<file path="config.mk">
export PLATFORM = asap7
export DESIGN_NAME = wshbn_block_bridge
export DESIGN_NICKNAME = d
export VERILOG_FILES = /design/src/rtl/wshbn_block_bridge_pkg.sv /design/src/rtl/wshbn_block_bridge_watchdog.sv /design/src/rtl/wshbn_block_bridge.sv
export SDC_FILE = /design/constraint.sdc
export NUM_CORES = 1
export LEC_CHECK = 0
export BUFFER_PORTS_ARGS = -buffer_cell BUFx3_ASAP7_75t_R
export CELL_PAD_IN_SITES_DETAIL_PLACEMENT = 1
export CELL_PAD_IN_SITES_GLOBAL_PLACEMENT = 2
export CORE_ASPECT_RATIO = 0.5
export CORE_MARGIN = 1.2
export CORE_UTILIZATION = 34
export CORNER = BC
export DETAILED_ROUTE_END_ITERATION = 6
export HOLD_SLACK_MARGIN = 10.0
export PLACE_DENSITY_LB_ADDON = 0.1
export SYNTH_ARGS = -nofsm -noshare
export SYNTH_HDL_FRONTEND = slang
export SYNTH_SLANG_ARGS = --single-unit
</file>
<file path="constraint.sdc">
# times in ps, capacitances in fF
create_clock -name clk -period 195 [get_ports clk]
set_input_delay 19.5 -clock clk [delete_from_list [all_inputs] [get_ports clk]]
set_output_delay 19.5 -clock clk [all_outputs]
set_load 10 [all_outputs]
</file>
<file path="src/rtl/wshbn_block_bridge_pkg.sv">
// Shared cache/bridge state types and line-geometry helpers used by wshbn_block_bridge.
// cache_state_t belongs to the cache controller and is not referenced by the bridge.
package wshbn_ports_defs;

  typedef enum logic [1:0] {cache_idle, compare_tag, allocate, write_back} cache_state_t;
  typedef enum logic [1:0] {idle, burst, done} bridge_state_t;

endpackage

package cache_parameters;

  localparam int CACHE_WORD_WIDTH = 32;
  localparam int CACHE_BLOCK_SIZE = 4;
  localparam int BYTES_PER_WORD   = CACHE_WORD_WIDTH / 8;
  localparam int LINE_OFFSET_BITS = $clog2(CACHE_BLOCK_SIZE * BYTES_PER_WORD);

  // These let a parametrised instance derive its own geometry.
  function automatic int bytes_per_word(input int word_width);
    return word_width / 8;
  endfunction

  function automatic int line_offset_bits(input int block_size, input int word_width);
    return $clog2(block_size * (word_width / 8));
  endfunction

endpackage

</file>
<file path="src/rtl/wshbn_block_bridge_watchdog.sv">
// Per-beat wait counter for wshbn_block_bridge; only instantiated when
// WSHBN_BRIDGE_TIMEOUT_EN is defined.
module wshbn_beat_watchdog #(
  parameter int TIMEOUT_CYCLES = 16
) (
  input  logic clk,
  input  logic rst_n,
  input  logic clear_i,
  input  logic count_i,
  output logic expired_o
);

  localparam int CW = $clog2(TIMEOUT_CYCLES + 1);

  logic [CW-1:0] count_q;
  logic [CW-1:0] count_d;

  always_comb begin
    count_d = count_q;
    if (clear_i) begin
      count_d = '0;
    end else if (count_i) begin
      count_d = count_q + CW'(1);
    end
  end

  always_ff @(posedge clk) begin
    if (!rst_n) begin
      count_q <= '0;
    end else begin
      count_q <= count_d;
    end
  end

  // Fires on the stalled cycle whose edge takes the count to TIMEOUT_CYCLES.
  assign expired_o = count_i && !clear_i && (count_q == CW'(TIMEOUT_CYCLES - 1));

endmodule

</file>
<file path="src/rtl/wshbn_block_bridge.sv">
// Cache-line to Wishbone classic word-burst bridge with error abort and busy flag.
// Optional per-beat ack watchdog enabled by defining WSHBN_BRIDGE_TIMEOUT_EN.
module wshbn_block_bridge
  import wshbn_ports_defs::*;
  import cache_parameters::*;
#(
  parameter int ADDR_WIDTH     = 32,
  parameter int WORD_WIDTH     = 32,
  parameter int BLOCK_SIZE     = 4,
  parameter int TIMEOUT_CYCLES = 16
) (
  input  logic                            clk,
  input  logic                            rst_n,
  input  logic                            req_cs,
  input  logic                            req_rw,
  input  logic [ADDR_WIDTH-1:0]           req_addr,
  input  logic [BLOCK_SIZE*WORD_WIDTH-1:0] req_data,
  output logic                            resp_ack,
  output logic                            resp_err,
  output logic [BLOCK_SIZE*WORD_WIDTH-1:0] resp_data,
  output logic                            busy,
  output logic                            wb_cyc_o,
  output logic                            wb_stb_o,
  output logic                            wb_we_o,
  output logic [ADDR_WIDTH-1:0]           wb_adr_o,
  output logic [WORD_WIDTH/8-1:0]         wb_sel_o,
  output logic [WORD_WIDTH-1:0]           wb_dat_o,
  input  logic [WORD_WIDTH-1:0]           wb_dat_i,
  input  logic                            wb_ack_i,
  input  logic                            wb_err_i
);

  localparam int WORD_BYTES  = bytes_per_word(WORD_WIDTH);
  localparam int OFFSET_BITS = line_offset_bits(BLOCK_SIZE, WORD_WIDTH);
  localparam int BEAT_W      = $clog2(BLOCK_SIZE);
  localparam int LINE_W      = BLOCK_SIZE * WORD_WIDTH;
  localparam logic [ADDR_WIDTH-1:0] LINE_MASK =
    ~((ADDR_WIDTH'(1) << OFFSET_BITS) - ADDR_WIDTH'(1));
  localparam logic [BEAT_W-1:0] LAST_BEAT = BEAT_W'(BLOCK_SIZE - 1);

  if (BLOCK_SIZE < 2 || (BLOCK_SIZE & (BLOCK_SIZE - 1)) != 0 ||
      (WORD_WIDTH % 8) != 0 || TIMEOUT_CYCLES < 1) begin : g_bad_cfg
    $error("wshbn_block_bridge: unsupported parameter combination");
  end

  bridge_state_t          state_q, state_d;
  logic [BEAT_W-1:0]      beat_q, beat_d;
  logic [ADDR_WIDTH-1:0]  base_q, base_d;
  logic                   rw_q, rw_d;
  logic [LINE_W-1:0]      line_q, line_d;
  logic                   err_q, err_d;
  logic [LINE_W-1:0]      resp_data_q, resp_data_d;
  logic                   timeout_w;
  logic                   abort_w;

`ifdef WSHBN_BRIDGE_TIMEOUT_EN
  wshbn_beat_watchdog #(
    .TIMEOUT_CYCLES(TIMEOUT_CYCLES)
  ) u_watchdog (
    .clk       (clk),
    .rst_n     (rst_n),
    .clear_i   ((state_q != burst) || wb_ack_i),
    .count_i   ((state_q == burst) && !wb_ack_i && !wb_err_i),
    .expired_o (timeout_w)
  );
`else
  assign timeout_w = 1'b0;
`endif

  assign abort_w = wb_err_i || timeout_w;

  always_ff @(posedge clk) begin
    if (!rst_n) begin
      state_q     <= idle;
      beat_q      <= '0;
      base_q      <= '0;
      rw_q        <= 1'b0;
      line_q      <= '0;
      err_q       <= 1'b0;
      resp_data_q <= '0;
    end else begin
      state_q     <= state_d;
      beat_q      <= beat_d;
      base_q      <= base_d;
      rw_q        <= rw_d;
      line_q      <= line_d;
      err_q       <= err_d;
      resp_data_q <= resp_data_d;
    end
  end

  always_comb begin
    state_d     = state_q;
    beat_d      = beat_q;
    base_d      = base_q;
    rw_d        = rw_q;
    line_d      = line_q;
    err_d       = err_q;
    resp_data_d = resp_data_q;
    unique case (state_q)
      idle: begin
        if (req_cs) begin
          state_d = burst;
          beat_d  = '0;
          base_d  = req_addr & LINE_MASK;
          rw_d    = req_rw;
          line_d  = req_data;
          err_d   = 1'b0;
        end
      end
      burst: begin
        // Error takes priority over a simultaneous ack; the beat is not stored.
        if (abort_w) begin
          err_d   = 1'b1;
          state_d = done;
        end else if (wb_ack_i) begin
          if (!rw_q) begin
            resp_data_d[beat_q*WORD_WIDTH +: WORD_WIDTH] = wb_dat_i;
          end
          if (beat_q == LAST_BEAT) begin
            state_d = done;
          end else begin
            beat_d = beat_q + BEAT_W'(1);
          end
        end
      end
      done:    state_d = idle;
      default: state_d = idle;
    endcase
  end

  always_comb begin
    wb_cyc_o = 1'b0;
    wb_stb_o = 1'b0;
    wb_we_o  = 1'b0;
    wb_adr_o = '0;
    wb_sel_o = '0;
    wb_dat_o = '0;
    resp_ack = 1'b0;
    resp_err = 1'b0;
    busy     = 1'b0;
    unique case (state_q)
      burst: begin
        wb_cyc_o = 1'b1;
        wb_stb_o = 1'b1;
        wb_we_o  = rw_q;
        wb_adr_o = base_q + ADDR_WIDTH'(beat_q) * ADDR_WIDTH'(WORD_BYTES);
        wb_sel_o = '1;
        wb_dat_o = line_q[beat_q*WORD_WIDTH +: WORD_WIDTH];
        busy     = 1'b1;
      end
      done: begin
        resp_ack = 1'b1;
        resp_err = err_q;
      end
      default: ;
    endcase
  end

  assign resp_data = resp_data_q;

endmodule

</file>
== Word-level counts from Yosys, hierarchy flattened ==
Index checks and enable logic that the tools add are counted.
W data, S select, Z words.

* Register bits after elaboration: 290
* Bits in latches: 0
* RAM bits: 0
* ROM bits: 0
* Output and inout port bits: 202
* Word-level logic and storage cells: 53
* Memories kept: 0

* $add $sub $neg: 3
* Multipliers: 0
* Divide/modulo/power cells: 0
* Magnitude comparators: 0
* Equal/unequal tests: 10
* Shift-type cells: 3
* Mux-type cells: 21
* Bitwise logic cells: 2
* Reductions and logical operators: 7

{| class="wikitable"
|+ Operators with widths
! kind !! number
|-
| $bwmux W128 || 1
|-
| $shift A32 B34 Y128 const A || 1
|-
| $shiftx A128 B8 Y32 || 1
|-
| $shiftx A32 B34 Y128 || 1
|-
| $mux W32 || 2
|-
| $neg A7 Y34 || 1
|-
| $add A32 B4 Y32 || 1
|-
| $mux W2 || 8
|-
| $ne A2 B2 Y1 const B || 5
|-
| $pmux W2 S2 || 2
|-
| $mux W1 || 6
|-
| $ne A3 B3 Y1 const B || 2
|-
| $reduce_and A3 Y1 || 2
|-
| $reduce_and A5 Y1 || 1
|-
| $eq A2 B2 Y1 const B || 2
|-
| $mux W4 || 1
|-
| $reduce_and A4 Y1 || 1
|-
| $add A2 B1 Y2 const B || 1
|-
| $eq A2 B1 Y1 const B || 1
|-
| $logic_not A2 Y1 || 1
|-
| $not A1 Y1 || 2
|-
| $pmux W1 S2 || 1
|-
| $reduce_and A2 Y1 || 1
|-
| $reduce_bool A2 Y1 || 1
|}

== Logic depth before layout (Yosys ltp) ==
Gate-level depths: netlist of the first run.

* Depth after elaboration: 5
* Depth in mapped cells: 8
* Depth with buffers taken out: 4

== Worst setup path before layout of the first run ==
Ideal clock, no wire load.

* Kind: flip-flop to output port
* Start point: reg state_q[0]
* End point: out wb_dat_o[22]
* Data arrival time: 169.0 ps
* Data required time: 175.5 ps
* Setup slack: 6.5 ps
* Stages on the path, launching flop included: 6
* Buffers on the path: 1
* Path through: DFFHQNx1 -> INVx3 -> NAND2x1 -> INVx1 -> BUFx2 -> OA21x2

* Cells in the longest elaborated chain, start to end: 2

{| class="wikitable"
|+ RTL lines
! what !! line !! RTL
|-
| from (decl) || wshbn_block_bridge.sv:46 || <nowiki>bridge_state_t state_q, state_d;</nowiki>
|-
| from (signal assigned) || wshbn_block_bridge.sv:74 || <nowiki>state_q <= idle;</nowiki>
|-
| from (signal assigned) || wshbn_block_bridge.sv:82 || <nowiki>state_q <= state_d;</nowiki>
|-
| $eq A2 B1 Y1 || wshbn_block_bridge.sv:142 || <nowiki>unique case (state_q)</nowiki>
|-
| $mux W32 || wshbn_block_bridge.sv:142 ||
|-
| to (decl) || wshbn_block_bridge.sv:27 || <nowiki>output logic [WORD_WIDTH-1:0] wb_dat_o,</nowiki>
|}

Every way passes these cells.

== Worst setup path after layout of the first run ==
* Start point: reg beat_q[0]
* End point: out wb_dat_o[20]

* Cells in the longest elaborated chain, start to end: 2

{| class="wikitable"
|+ RTL lines
! what !! line !! RTL
|-
| from (decl) || wshbn_block_bridge.sv:47 || <nowiki>logic [BEAT_W-1:0] beat_q, beat_d;</nowiki>
|-
| from (signal assigned) || wshbn_block_bridge.sv:83 || <nowiki>beat_q <= beat_d;</nowiki>
|-
| $shiftx A128 B8 Y32 || wshbn_block_bridge.sv:149 || <nowiki>wb_dat_o = line_q[beat_q*WORD_WIDTH +: WORD_WIDTH];</nowiki>
|-
| $mux W32 || wshbn_block_bridge.sv:142 ||
|}

Every way passes these cells.

==> results of run 1 <==
[state kept, by name, summed over array words and instances, names as in the netlist]
signal / flops
line_q: 128
err_q: 1
rw_q: 1
base_q: 28
beat_q: 2
state_q: 2
resp_data: 128
[layer usage]
metal  vias to the layer above  GRT usage [%]
M6                           2              0
M5                           2           3.66
M7                           -              0
M3                        1000           23.7
M2                       10400           19.6
M4                         401           2.08
M1                        7222              -
[critical path: cells and delay by family, from the launching register on]
family,cells,cell delay (ps)
flops,1,58
buf+inv,3,55
compound gates,2,38
simple gates,1,11
[layout by cell type (no fill, tap or decap), types with 2 or more instances in the layout]
master      n
BUFx12f    43
BUFx10      3
BUFx3     370
AND4x2      2
NAND2x2    27
AO21x1     98
OA211x2   286
AND2x2     34
BUFx12      2
BUFx4f     13
BUFx24      2
OR2x2      64
NAND2x1   134
BUFx16f    18
AOI21x1    32
BUFx6f    131
BUFx4       4
AND2x4      2
INVx2       2
OR3x2       2
INVx3       4
BUFx2     663
AND3x1     38
INVx1     194
AND4x1     32
TIELOx1     2
BUFx8       4
NOR2x2     30
OA21x2     66
DFFHQNx1  289
[Yosys cell counts]
cell type / count
AND4x1: 33
NAND2x1: 161
TIELOx1: 1
INVx1: 197
DFFHQNx1: 290
BUFx6f: 3
AOI211x1: 1
OR3x1: 1
OR2x2: 64
AND3x1: 39
AO21x1: 98
AOI21x1: 32
INVx3: 1
BUFx4f: 4
OA21x2: 66
AO32x1: 1
INVx2: 2
AND4x2: 1
BUFx3: 25
AND5x2: 1
OA211x2: 286
BUFx12f: 10
AND2x4: 1
AO22x1: 1
AND2x2: 35
BUFx2: 105
NOR2x1: 31
[repair_timing]
action	in CTS	in global routing
gates resized for setup	219	167
endpoints found under the hold margin	290	150
pin swaps	3	92
setup endpoints to repair	71	271
cloned	6	38
setup buffers	14	36
hold buffers	407	269
[metrics by stage]
stage	setup WS (ps)	power, W	cells	instance area, µm²
3_5_place_dp	-3.63	0.00347	1981	229
6_report	-65.0	0.00563	2754	309
2_1_floorplan	6.47	0.00322	1491	193
5_1_grt	-72.0	0.00575	2754	309
4_1_cts	-60.0	0.00536	2434	276
3_3_place_gp	-1.62	0.00346	1981	229
[final cells by class]
| class | instances | area, µm² | share of cell area, % |
|---|---|---|---|
| inverters | 200 | 8.91 | 2.88 |
| well taps | 153 | 4.46 | 1.44 |
| repair buffers | 1229 | 116 | 37.4 |
| clock inverters | 2 | 0.175 | 0.0566 |
| tie cells | 2 | 0.0875 | 0.0283 |
| multi-input cells | 854 | 89.5 | 28.9 |
| flip-flops and latches | 290 | 84.6 | 27.4 |
| clock buffers | 24 | 5.89 | 1.91 |
[worst paths after layout]
kind / to / cells after the start / slack, ps
worst max-delay path: wb_dat_o[20] / 6 / -65
worst min-delay path: line_q[120] / 5 / 12
worst max register to register: resp_data[10] / 8 / -22
worst min register to register: resp_data[73] / 2 / 49
[where the power goes]
| part | switching (W) | leakage, nW | internal, W |
|---|---|---|---|
| Combinational | 0.000638 | 181 | 0.000840 |
| Sequential | 0.0000911 | 47.3 | 0.00240 |
| Clock | 0.000823 | 5.87 | 0.000839 |
| Total | 0.00155 | 234 | 0.00408 |
[cells by family after synthesis]
kind of cell	Yosys count	share of synthesized area [%]
AOI/OAI and AO/OA	485	27.4
buffers and inverters	347	11.5
DFF	290	43.9
other	1	0.0227
and+or+nand+nor	367	17.1
==> results.md, run 1 <==
* 1st-iter DRT viols at 369
* Routed length on M2 at 2510 µm
* Nets at 2791
* Worst-path fanout max at 12
* Clock Skew at 4.92 ps
* Post-synthesis register bit count at 290
* CP Data Arrival Time at 240 ps
* Clk slew on worst S/H paths at 17 ps
* Startpoint Class: flip-flop
* Worst flop-to-flop path startpoint: beat_q[0]
* DRT Pass-1 Iters at 4
* Wirelength per Cell at 2.64 µm
* Cell Area, Synth at 192 µm²
* Area grow syn2layout at 60.6%
* Total wire length at 7280 µm
* Rel. slew slack at 51.8%
* Fraction of layout cells with a size suffix above 1 at 68.4%
* Leak pwr at 234 nW
* Clock Latency Late Sink at 66 ps
* CTS Buf Count at 16
* Outcome: finished with violations
* H-tree Lvls at 1
* Vias in the first global route at 17100
* Syn Inst Count at 1490
* I/O pin total at 400
* Routed Antenna Nets at 0
* Power Density at 18200 nW/µm²
* Die height at 19.2 µm
* Fin. max-slew vios at 0
* Final Hold Slack at 11.9 ps
* First-pass GRT wire length at 9070 µm
* Type of the worst setup path: reg -> out
* Slowest CP cell: DFFHQNx3
* Via Count at 19100
* Clock Sinks at 290
* Tmin final at 260 ps
* Final hold vios at 0
* Post-synth top area share at 43.9%
* CP endpoint kind: output port
* Max Freq at 3.85 GHz
* Critical path's largest stage delay at 58 ps
* Die Span X at 36.0 µm
* Diode count at 0
* Worst path cell trace: BUFx12f > BUFx12f > NAND2x1 > OA211x2 > OA21x2 > BUFx6f
* Die area at 693 µm²
* Number of fillers in the final layout at 4066
* Crit. Startpoint: beat_q[0]
* Setup WS post-layout at -65.0 ps
* Average cell area after synthesis at 0.129 µm²
* Gr ovfl total at 0
* Largest net degree at the start of global routing at 70
* Seq/Total Area, Yosys at 43.9%
* Max IR drop VDD at 8.60 mV
* Final Util at 55.9%
* CP required at 176 ps
* Slew @ Worst Pin at 154 ps
* CP most frequent cell: BUFx12f
* Area contributors post-synth: DFFHQNx1 (44%), OA211x2 (17%), NAND2x1 (7.3%)
* Hold Crit Start: req_data[120]
* M3 Routed Length at 3920 µm
* Hold Crit Class: in -> reg
* Vias per cell at 6.92
* I/O Buffers at 393
* Cell Rows at 61
* RSZ-0062 raised after global routing: yes
* Core area at 553 µm²
* Worst-case clock buffer depth at 3
* Routability cong. at 0.566
* Violated checks: setup timing
* M4 WL at 385 µm
* Setup_tns at -5220 ps
* Fin crit share at 133%
* DRC Markers at 0
* Final setup violation count at 287
* Max_cap viols at 0
* Hpwl dp at 4010 µm
* Yosys warnings at 1
* Total GRT Usage at 10.2%
* CTS tree: built
* Synth cell types at 27
* Area leader, netlist: DFFHQNx1
* Initial Util at 34.8%
* Clk root buf: BUFx8
Note: power is estimated with default switching activity, not from simulation.
==> run 2, diff against run 1 <==
- BUFFER_PORTS_ARGS: -buffer_cell BUFx3_ASAP7_75t_R -> unset
- CORE_UTILIZATION: 34 -> 40
- DONT_BUFFER_PORTS: unset -> 1
==> results.md, run 2 (synthesized netlist as in run 1, its figures left out) <==
* Outcome: finished with violations
* M3 Routed Length at 3960 µm (+1.2%)
* Violated checks: hold timing, setup timing
* Routed length on M2 at 2350 µm (-6.2%)
* Gr ovfl total at 0 (unchanged)
* Max IR drop VDD at 9.03 mV (+5.0%)
* CP required at 176 ps (about the same)
* Diode count at 0 (unchanged)
* Routability cong. at 0.554 (-2.2%)
* I/O Buffers at 0 (-100%)
* Vias in the first global route at 14800 (-13%)
* Total GRT Usage at 10.9% (+0.74 points)
* Hold Crit Class: in -> reg
* Setup WS post-layout at -59.5 ps (+5.43 ps)
* Slew @ Worst Pin at 299 ps (+145 ps)
* Total wire length at 7360 µm (+1.0%)
* Die height at 17.9 µm (-6.8%)
* DRT Pass-1 Iters at 4 (unchanged)
* Clock Sinks at 290 (unchanged)
* M4 WL at 563 µm (+46%)
* Sw frac at 27.9% (+0.32 points)
* Fin. max-slew vios at 0 (unchanged)
* CP endpoint kind: output port
* Max_cap viols at 0 (unchanged)
* Power Density at 19500 nW/µm² (+6.9%)
* Combinational share of power at 23.9% (-2.4 points)
* Final Non-Filler Cells at 2504 (-9.1%)
* Place WS at -2.27 ps (+1.36 ps)
* Area grow syn2layout at 46.7%
* RSZ-0062 raised after global routing: yes
* Tmin final at 255 ps (-5.43 ps)
* Register share of total power at 45.3% (+1.1 points)
* CP most frequent cell: BUFx12f
* Commonest cells after routing, fill and taps aside: BUFx2 (758), DFFHQNx1 (288), OA211x2 (286)
* Wirelength per Cell at 2.94 µm (+11%)
* Max Freq at 3.93 GHz (+2.1%)
* Dpl cells at 1623 (-18%)
* Vias per cell at 7.42 (+7.2%)
* Final hold vios at 11 (+11)
* Final setup violation count at 304 (+5.9%)
* Clk slew on worst S/H paths at 17 ps (about the same)
* DRC Markers at 0 (unchanged)
* Leak pwr at 205 nW (-12%)
* I/O pin total at 400 (unchanged)
* Cell Rows at 56 (-8.2%)
* Via Count at 18600 (-2.6%)
* Die area at 599 µm² (-14%)
* Core area at 468 µm² (-15%)
* Nets at 2554 (-8.5%)
* CTS Buf Count at 16 (unchanged)
* Startpoint Class: flip-flop
* Die Span X at 33.4 µm (-7.3%)
* Clock network power share at 30.8% (+1.3 points)
* Fraction of layout cells with a size suffix above 1 at 64.9% (-3.5 points)
* CTS tree: built
* Fin crit share at 131% (-2.8 points)
* Final Hold Slack at -1.94 ps (-13.8 ps)
* Critical path's largest stage delay at 58 ps (about the same)
* Worst-path fanout max at 10 (-2)
* Rel. slew slack at 6.57% (-45 points)
* Most common cell after layout, fill and taps aside: BUFx2
* P_int at 0.00396 W (-2.8%)
* Type of the worst setup path: reg -> out
* 1st-iter DRT viols at 419 (+14%)
* Clock Skew at 4.79 ps (-0.122 ps)
* Worst-case clock buffer depth at 3 (unchanged)
* H-tree Lvls at 1 (unchanged)
* Clock Latency Late Sink at 64 ps (-2 ps)
* Switch Pwr at 0.00153 W (-1.2%)
* Slowest CP cell: DFFHQNx3
* CP Data Arrival Time at 235 ps (-5 ps)
* Final Util at 60.4% (+4.5 points)
* Worst path cell trace: BUFx12f > BUFx12f > NAND2x1 > OA211x2 > OA21x2
* Clk root buf: BUFx8
* Initial Util at 41.1% (+6.3 points)
* Hpwl dp at 3540 µm (-12%)
* Routed Antenna Nets at 0 (unchanged)
* Largest net degree at the start of global routing at 322 (+360%)
* First-pass GRT wire length at 8370 µm (-7.7%)
==> run 2: worst max-delay path: cells and delay by family, from the launching register on <==
kind / cells / cell delay, ps
buffers and inverters: 2 / 38
DFF: 1 / 58
AOI/OAI and AO/OA: 2 / 50
and+or+nand+nor: 1 / 12
==> run 2: cell type report <==
type | count | area (µm²)
clock buffer | 24 | 6.05
clock inverter | 1 | 0.321
fill | 3552 | 185
inverter | 200 | 8.88
multi-input combinational | 854 | 89.2
sequential | 290 | 84.6
tap | 141 | 4.11
tie | 2 | 0.0875
timing repair buffer | 992 | 89.1
==> run 2: final timing paths <==
| check | from | depth (start not counted) | slack (ps) | to |
|---|---|---|---|---|
| max reg2reg | state_q[0] | 11 | -22 | resp_data[69] |
| min | req_addr[31] | 4 | -2 | base_q[31] |
| max | beat_q[0] | 5 | -60 | wb_dat_o[19] |
| min reg2reg | resp_data[82] | 2 | 49 | resp_data[82] |
==> run 2: routing by layer <==
metal / global-route usage, % / part of all wire, % / vias to the layer above
M1: - / - / 6747
M2: 21.5 / 32 / 10200
M3: 24.2 / 54 / 1249
M4: 2.93 / 7.7 / 423
M5: 4.16 / 6.5 / 0
M6: 0 / 0 / 0
M7: 0 / 0 / -
==> run 2: power groups by stage <==
stage / clock, W / sequential (W) / combinational, W
after global routing: 0.00175 / 0.00249 / 0.00135
after CTS: 0.00168 / 0.00248 / 0.000934
after global placement: 0 / 0.00254 / 0.000696
after detailed placement: 0 / 0.00255 / 0.000703
final: 0.00169 / 0.00249 / 0.00131
after floorplan: 0 / 0.00254 / 0.000687
==> run 2: through the flow <==
stage / TNS [ps] / total power [W] / cell area, µm² / hold WS (ps)
4_1_cts: -3228 / 0.00510 / 236 / -34.1
6_report: -6273 / 0.00550 / 282 / -1.94
5_1_grt: -6358 / 0.00559 / 282 / -5.54
3_3_place_gp: -7.80 / 0.00324 / 198 / 30.7
2_1_floorplan: 0 / 0.00322 / 193 / 30.6
3_5_place_dp: -9.47 / 0.00325 / 198 / 30.7
==> run 2: timing repair <==
| action | 4_1_cts | 5_1_grt |
|---|---|---|
| hold endpoints to repair | 290 | 286 |
| setup buffers | 10 | 54 |
| endpoints found under the setup margin | 71 | 284 |
| gates resized for setup | 134 | 160 |
| pin swaps | 20 | 66 |
| hold buffers | 336 | 418 |
| cloned | 8 | 34 |
==> run 3, diff against run 2 <==
- clock period: 195 -> 260 ps (I/O delays scaled with it)
==> results.md, run 3 (synthesized netlist as in run 1, its figures left out) <==
* Hold Crit Class: in -> reg
* CP endpoint kind: output port
* Sw frac at 27.5% (-0.37 points)
* Routability cong. at 0.549 (-1.0%)
* Clk slew on worst S/H paths at 19 ps (+2 ps)
* Type of the worst setup path: reg -> out
* Max Freq at 3.78 GHz
* Hpwl dp at 3420 µm (-3.6%)
* Combinational share of power at 20.7% (-3.2 points)
* Startpoint Class: flip-flop
* H-tree Lvls at 1 (unchanged)
* Wirelength per Cell at 2.60 µm (-12%)
* CP required at 234 ps (+59 ps)
* Clock Latency Late Sink at 68 ps (+4 ps)
* Diode count at 0 (unchanged)
* I/O pin total at 400 (unchanged)
* Rel. slew slack at -12.0% (-19 points)
* Worst reg2reg path depth at 7 (-4)
* Tmin final at 265 ps
* Outcome: finished with violations
* Via Count at 16500 (-11%)
* Worst path cell trace: BUFx3 > BUFx12f > NAND2x1 > OA211x2 > OA21x2
* Total GRT Usage at 10.3% (-0.62 points)
* DRT Pass-1 Iters at 5 (+1)
* Fin crit share at 102%
* Vias in the first global route at 14300 (-3.6%)
* Core area at 468 µm² (unchanged)
* Worst path depth at 5 (unchanged)
* Total wire length at 5960 µm (-19%)
* Commonest cells after routing, fill and taps aside: BUFx2 (702), DFFHQNx1 (288), OA211x2 (286)
* Slowest CP cell: DFFHQNx3
* Worst path bufs/invs at 2 (unchanged)
* Clock network power share at 32.0% (+1.2 points)
* CP Data Arrival Time at 239 ps (+4 ps)
* Violated checks: hold timing, slew limit, setup timing
* Die area at 599 µm² (unchanged)
* Top delay family on crit path: flip-flops
* Cell Rows at 56 (unchanged)
* Area grow syn2layout at 30.0%
* RSZ-0062 raised after global routing: yes
* Fraction of layout cells with a size suffix above 1 at 59.1% (-5.7 points)
* DRC Markers at 0 (unchanged)
* First-pass GRT wire length at 7880 µm (-5.9%)
* Final setup violation count at 3 (-99%)
* Setup_tns at -10.8 ps (+6262 ps)
* Fin. max-slew vios at 91 (+91)
* Clock Sinks at 290 (unchanged)
* P_int at 0.00284 W (-28%)
* Post-layout instance area at 250 µm² (-11%)
* Slew @ Worst Pin at 358 ps (+59.5 ps)
* Most common cell after layout, fill and taps aside: BUFx2
* CTS Buf Count at 16 (unchanged)
* CTS tree: built
* Worst-path fanout max at 22 (+12)
* Dpl cell area at 191 µm² (-3.3%)
* Dpl cells at 1559 (-3.9%)
* Clk root buf: BUFx8
* Leak pwr at 171 nW (-17%)
* Nets at 2343 (-8.3%)
* Register share of total power at 47.4% (+2.1 points)
* 1st-iter DRT viols at 308 (-26%)
* FF-to-FF setup slack at 5 ps (+27 ps)
* Power Density at 15700 nW/µm² (-20%)
* Setup WS post-layout at -4.90 ps (+54.6 ps)
* Max IR drop VDD at 8.00 mV (-11%)
* Switch Pwr at 0.00108 W (-30%)
* Gr ovfl total at 0 (unchanged)
* Final Hold Slack at -9.75 ps (-7.81 ps)
* Clock Skew at 8.45 ps (+3.65 ps)
* Vias per cell at 7.20 (-2.9%)
* Worst-case clock buffer depth at 3 (unchanged)
* Final hold vios at 34 (+23)
* Die Span X at 33.4 µm (unchanged)
* Min-Delay Path Depth at 3 (-1)
* Critical path's largest stage delay at 53 ps (-5 ps)
* Initial Util at 41.1% (unchanged)
* Die height at 17.9 µm (unchanged)
* Max_cap viols at 0 (unchanged)
* Routed Antenna Nets at 0 (unchanged)
* I/O Buffers at 0 (unchanged)
* Final Non-Filler Cells at 2295 (-8.3%)
* Largest net degree at the start of global routing at 177 (-45%)
-- run 3: area by class of cell --
| cell class | instances | area (µm²) |
|---|---|---|
| sequential | 290 | 84.6 |
| clock inverter | 5 | 0.510 |
| inverter | 200 | 8.82 |
| tap | 141 | 4.11 |
| clock buffer | 22 | 5.67 |
| tie | 2 | 0.0875 |
| fill | 3492 | 218 |
| timing repair buffer | 783 | 60.4 |
| multi-input combinational | 852 | 85.9 |
-- run 3: worst paths after layout --
kind,from,to
worst max-delay path,beat_q[0],wb_dat_o[23]
worst min-delay path,req_addr[6],base_q[6]
worst max register to register,state_q[0],line_q[56]
worst min register to register,resp_data[89],resp_data[89]
-- run 3: repair_timing --
| item | 4_1_cts | 5_1_grt |
|---|---|---|
| setup buffers | 5 | 2 |
| gates cloned | 0 | 0 |
| endpoints found under the setup margin | 34 | 58 |
| hold buffers | 319 | 383 |
| endpoints found under the hold margin | 290 | 205 |
| pin swaps | 0 | 15 |
-- run 3: power by group through the flow --
stage | clock network [W] | registers, W | logic, W
final | 0.00125 | 0.00185 | 0.000809
after global routing | 0.00131 | 0.00186 | 0.000838
after CTS | 0.00125 | 0.00186 | 0.000642
after detailed placement | 0 | 0.00191 | 0.000502
after global placement | 0 | 0.00191 | 0.000497
after floorplan | 0 | 0.00190 | 0.000515
-- run 3: worst register-to-register path, stage delays in order, from the launching register on --
cell and delay, ps:
DFFHQNx1 51, INVx3 14, OR3x4 48, BUFx24 41, OR2x2 39, BUFx2 13
OA211x2 24, BUFx2 15
-- run 3: metrics by stage --
step | util [%] | setup slack [ps] | total power (W)
finish | 53.5 | -4.90 | 0.00392
global placement | 40.9 | 45.9 | 0.00241
detailed placement | 40.9 | 44.1 | 0.00241
floorplan | - | 65.0 | 0.00242
global route | 53.5 | -9.71 | 0.00400
CTS | 47.3 | 2.84 | 0.00375
-- run 3: layer usage --
layer  share of wire [%]  up-vias  track usage (%)  wire length, µm
M6                     0        0                0                0
M5                   7.4        0             5.48              438
M4                   6.7      406             3.06              397
M1                     -     6323                -                -
M3                    52      864             21.9             3110
M2                    34     8939             19.7             2020
M7                     0        -                0                0
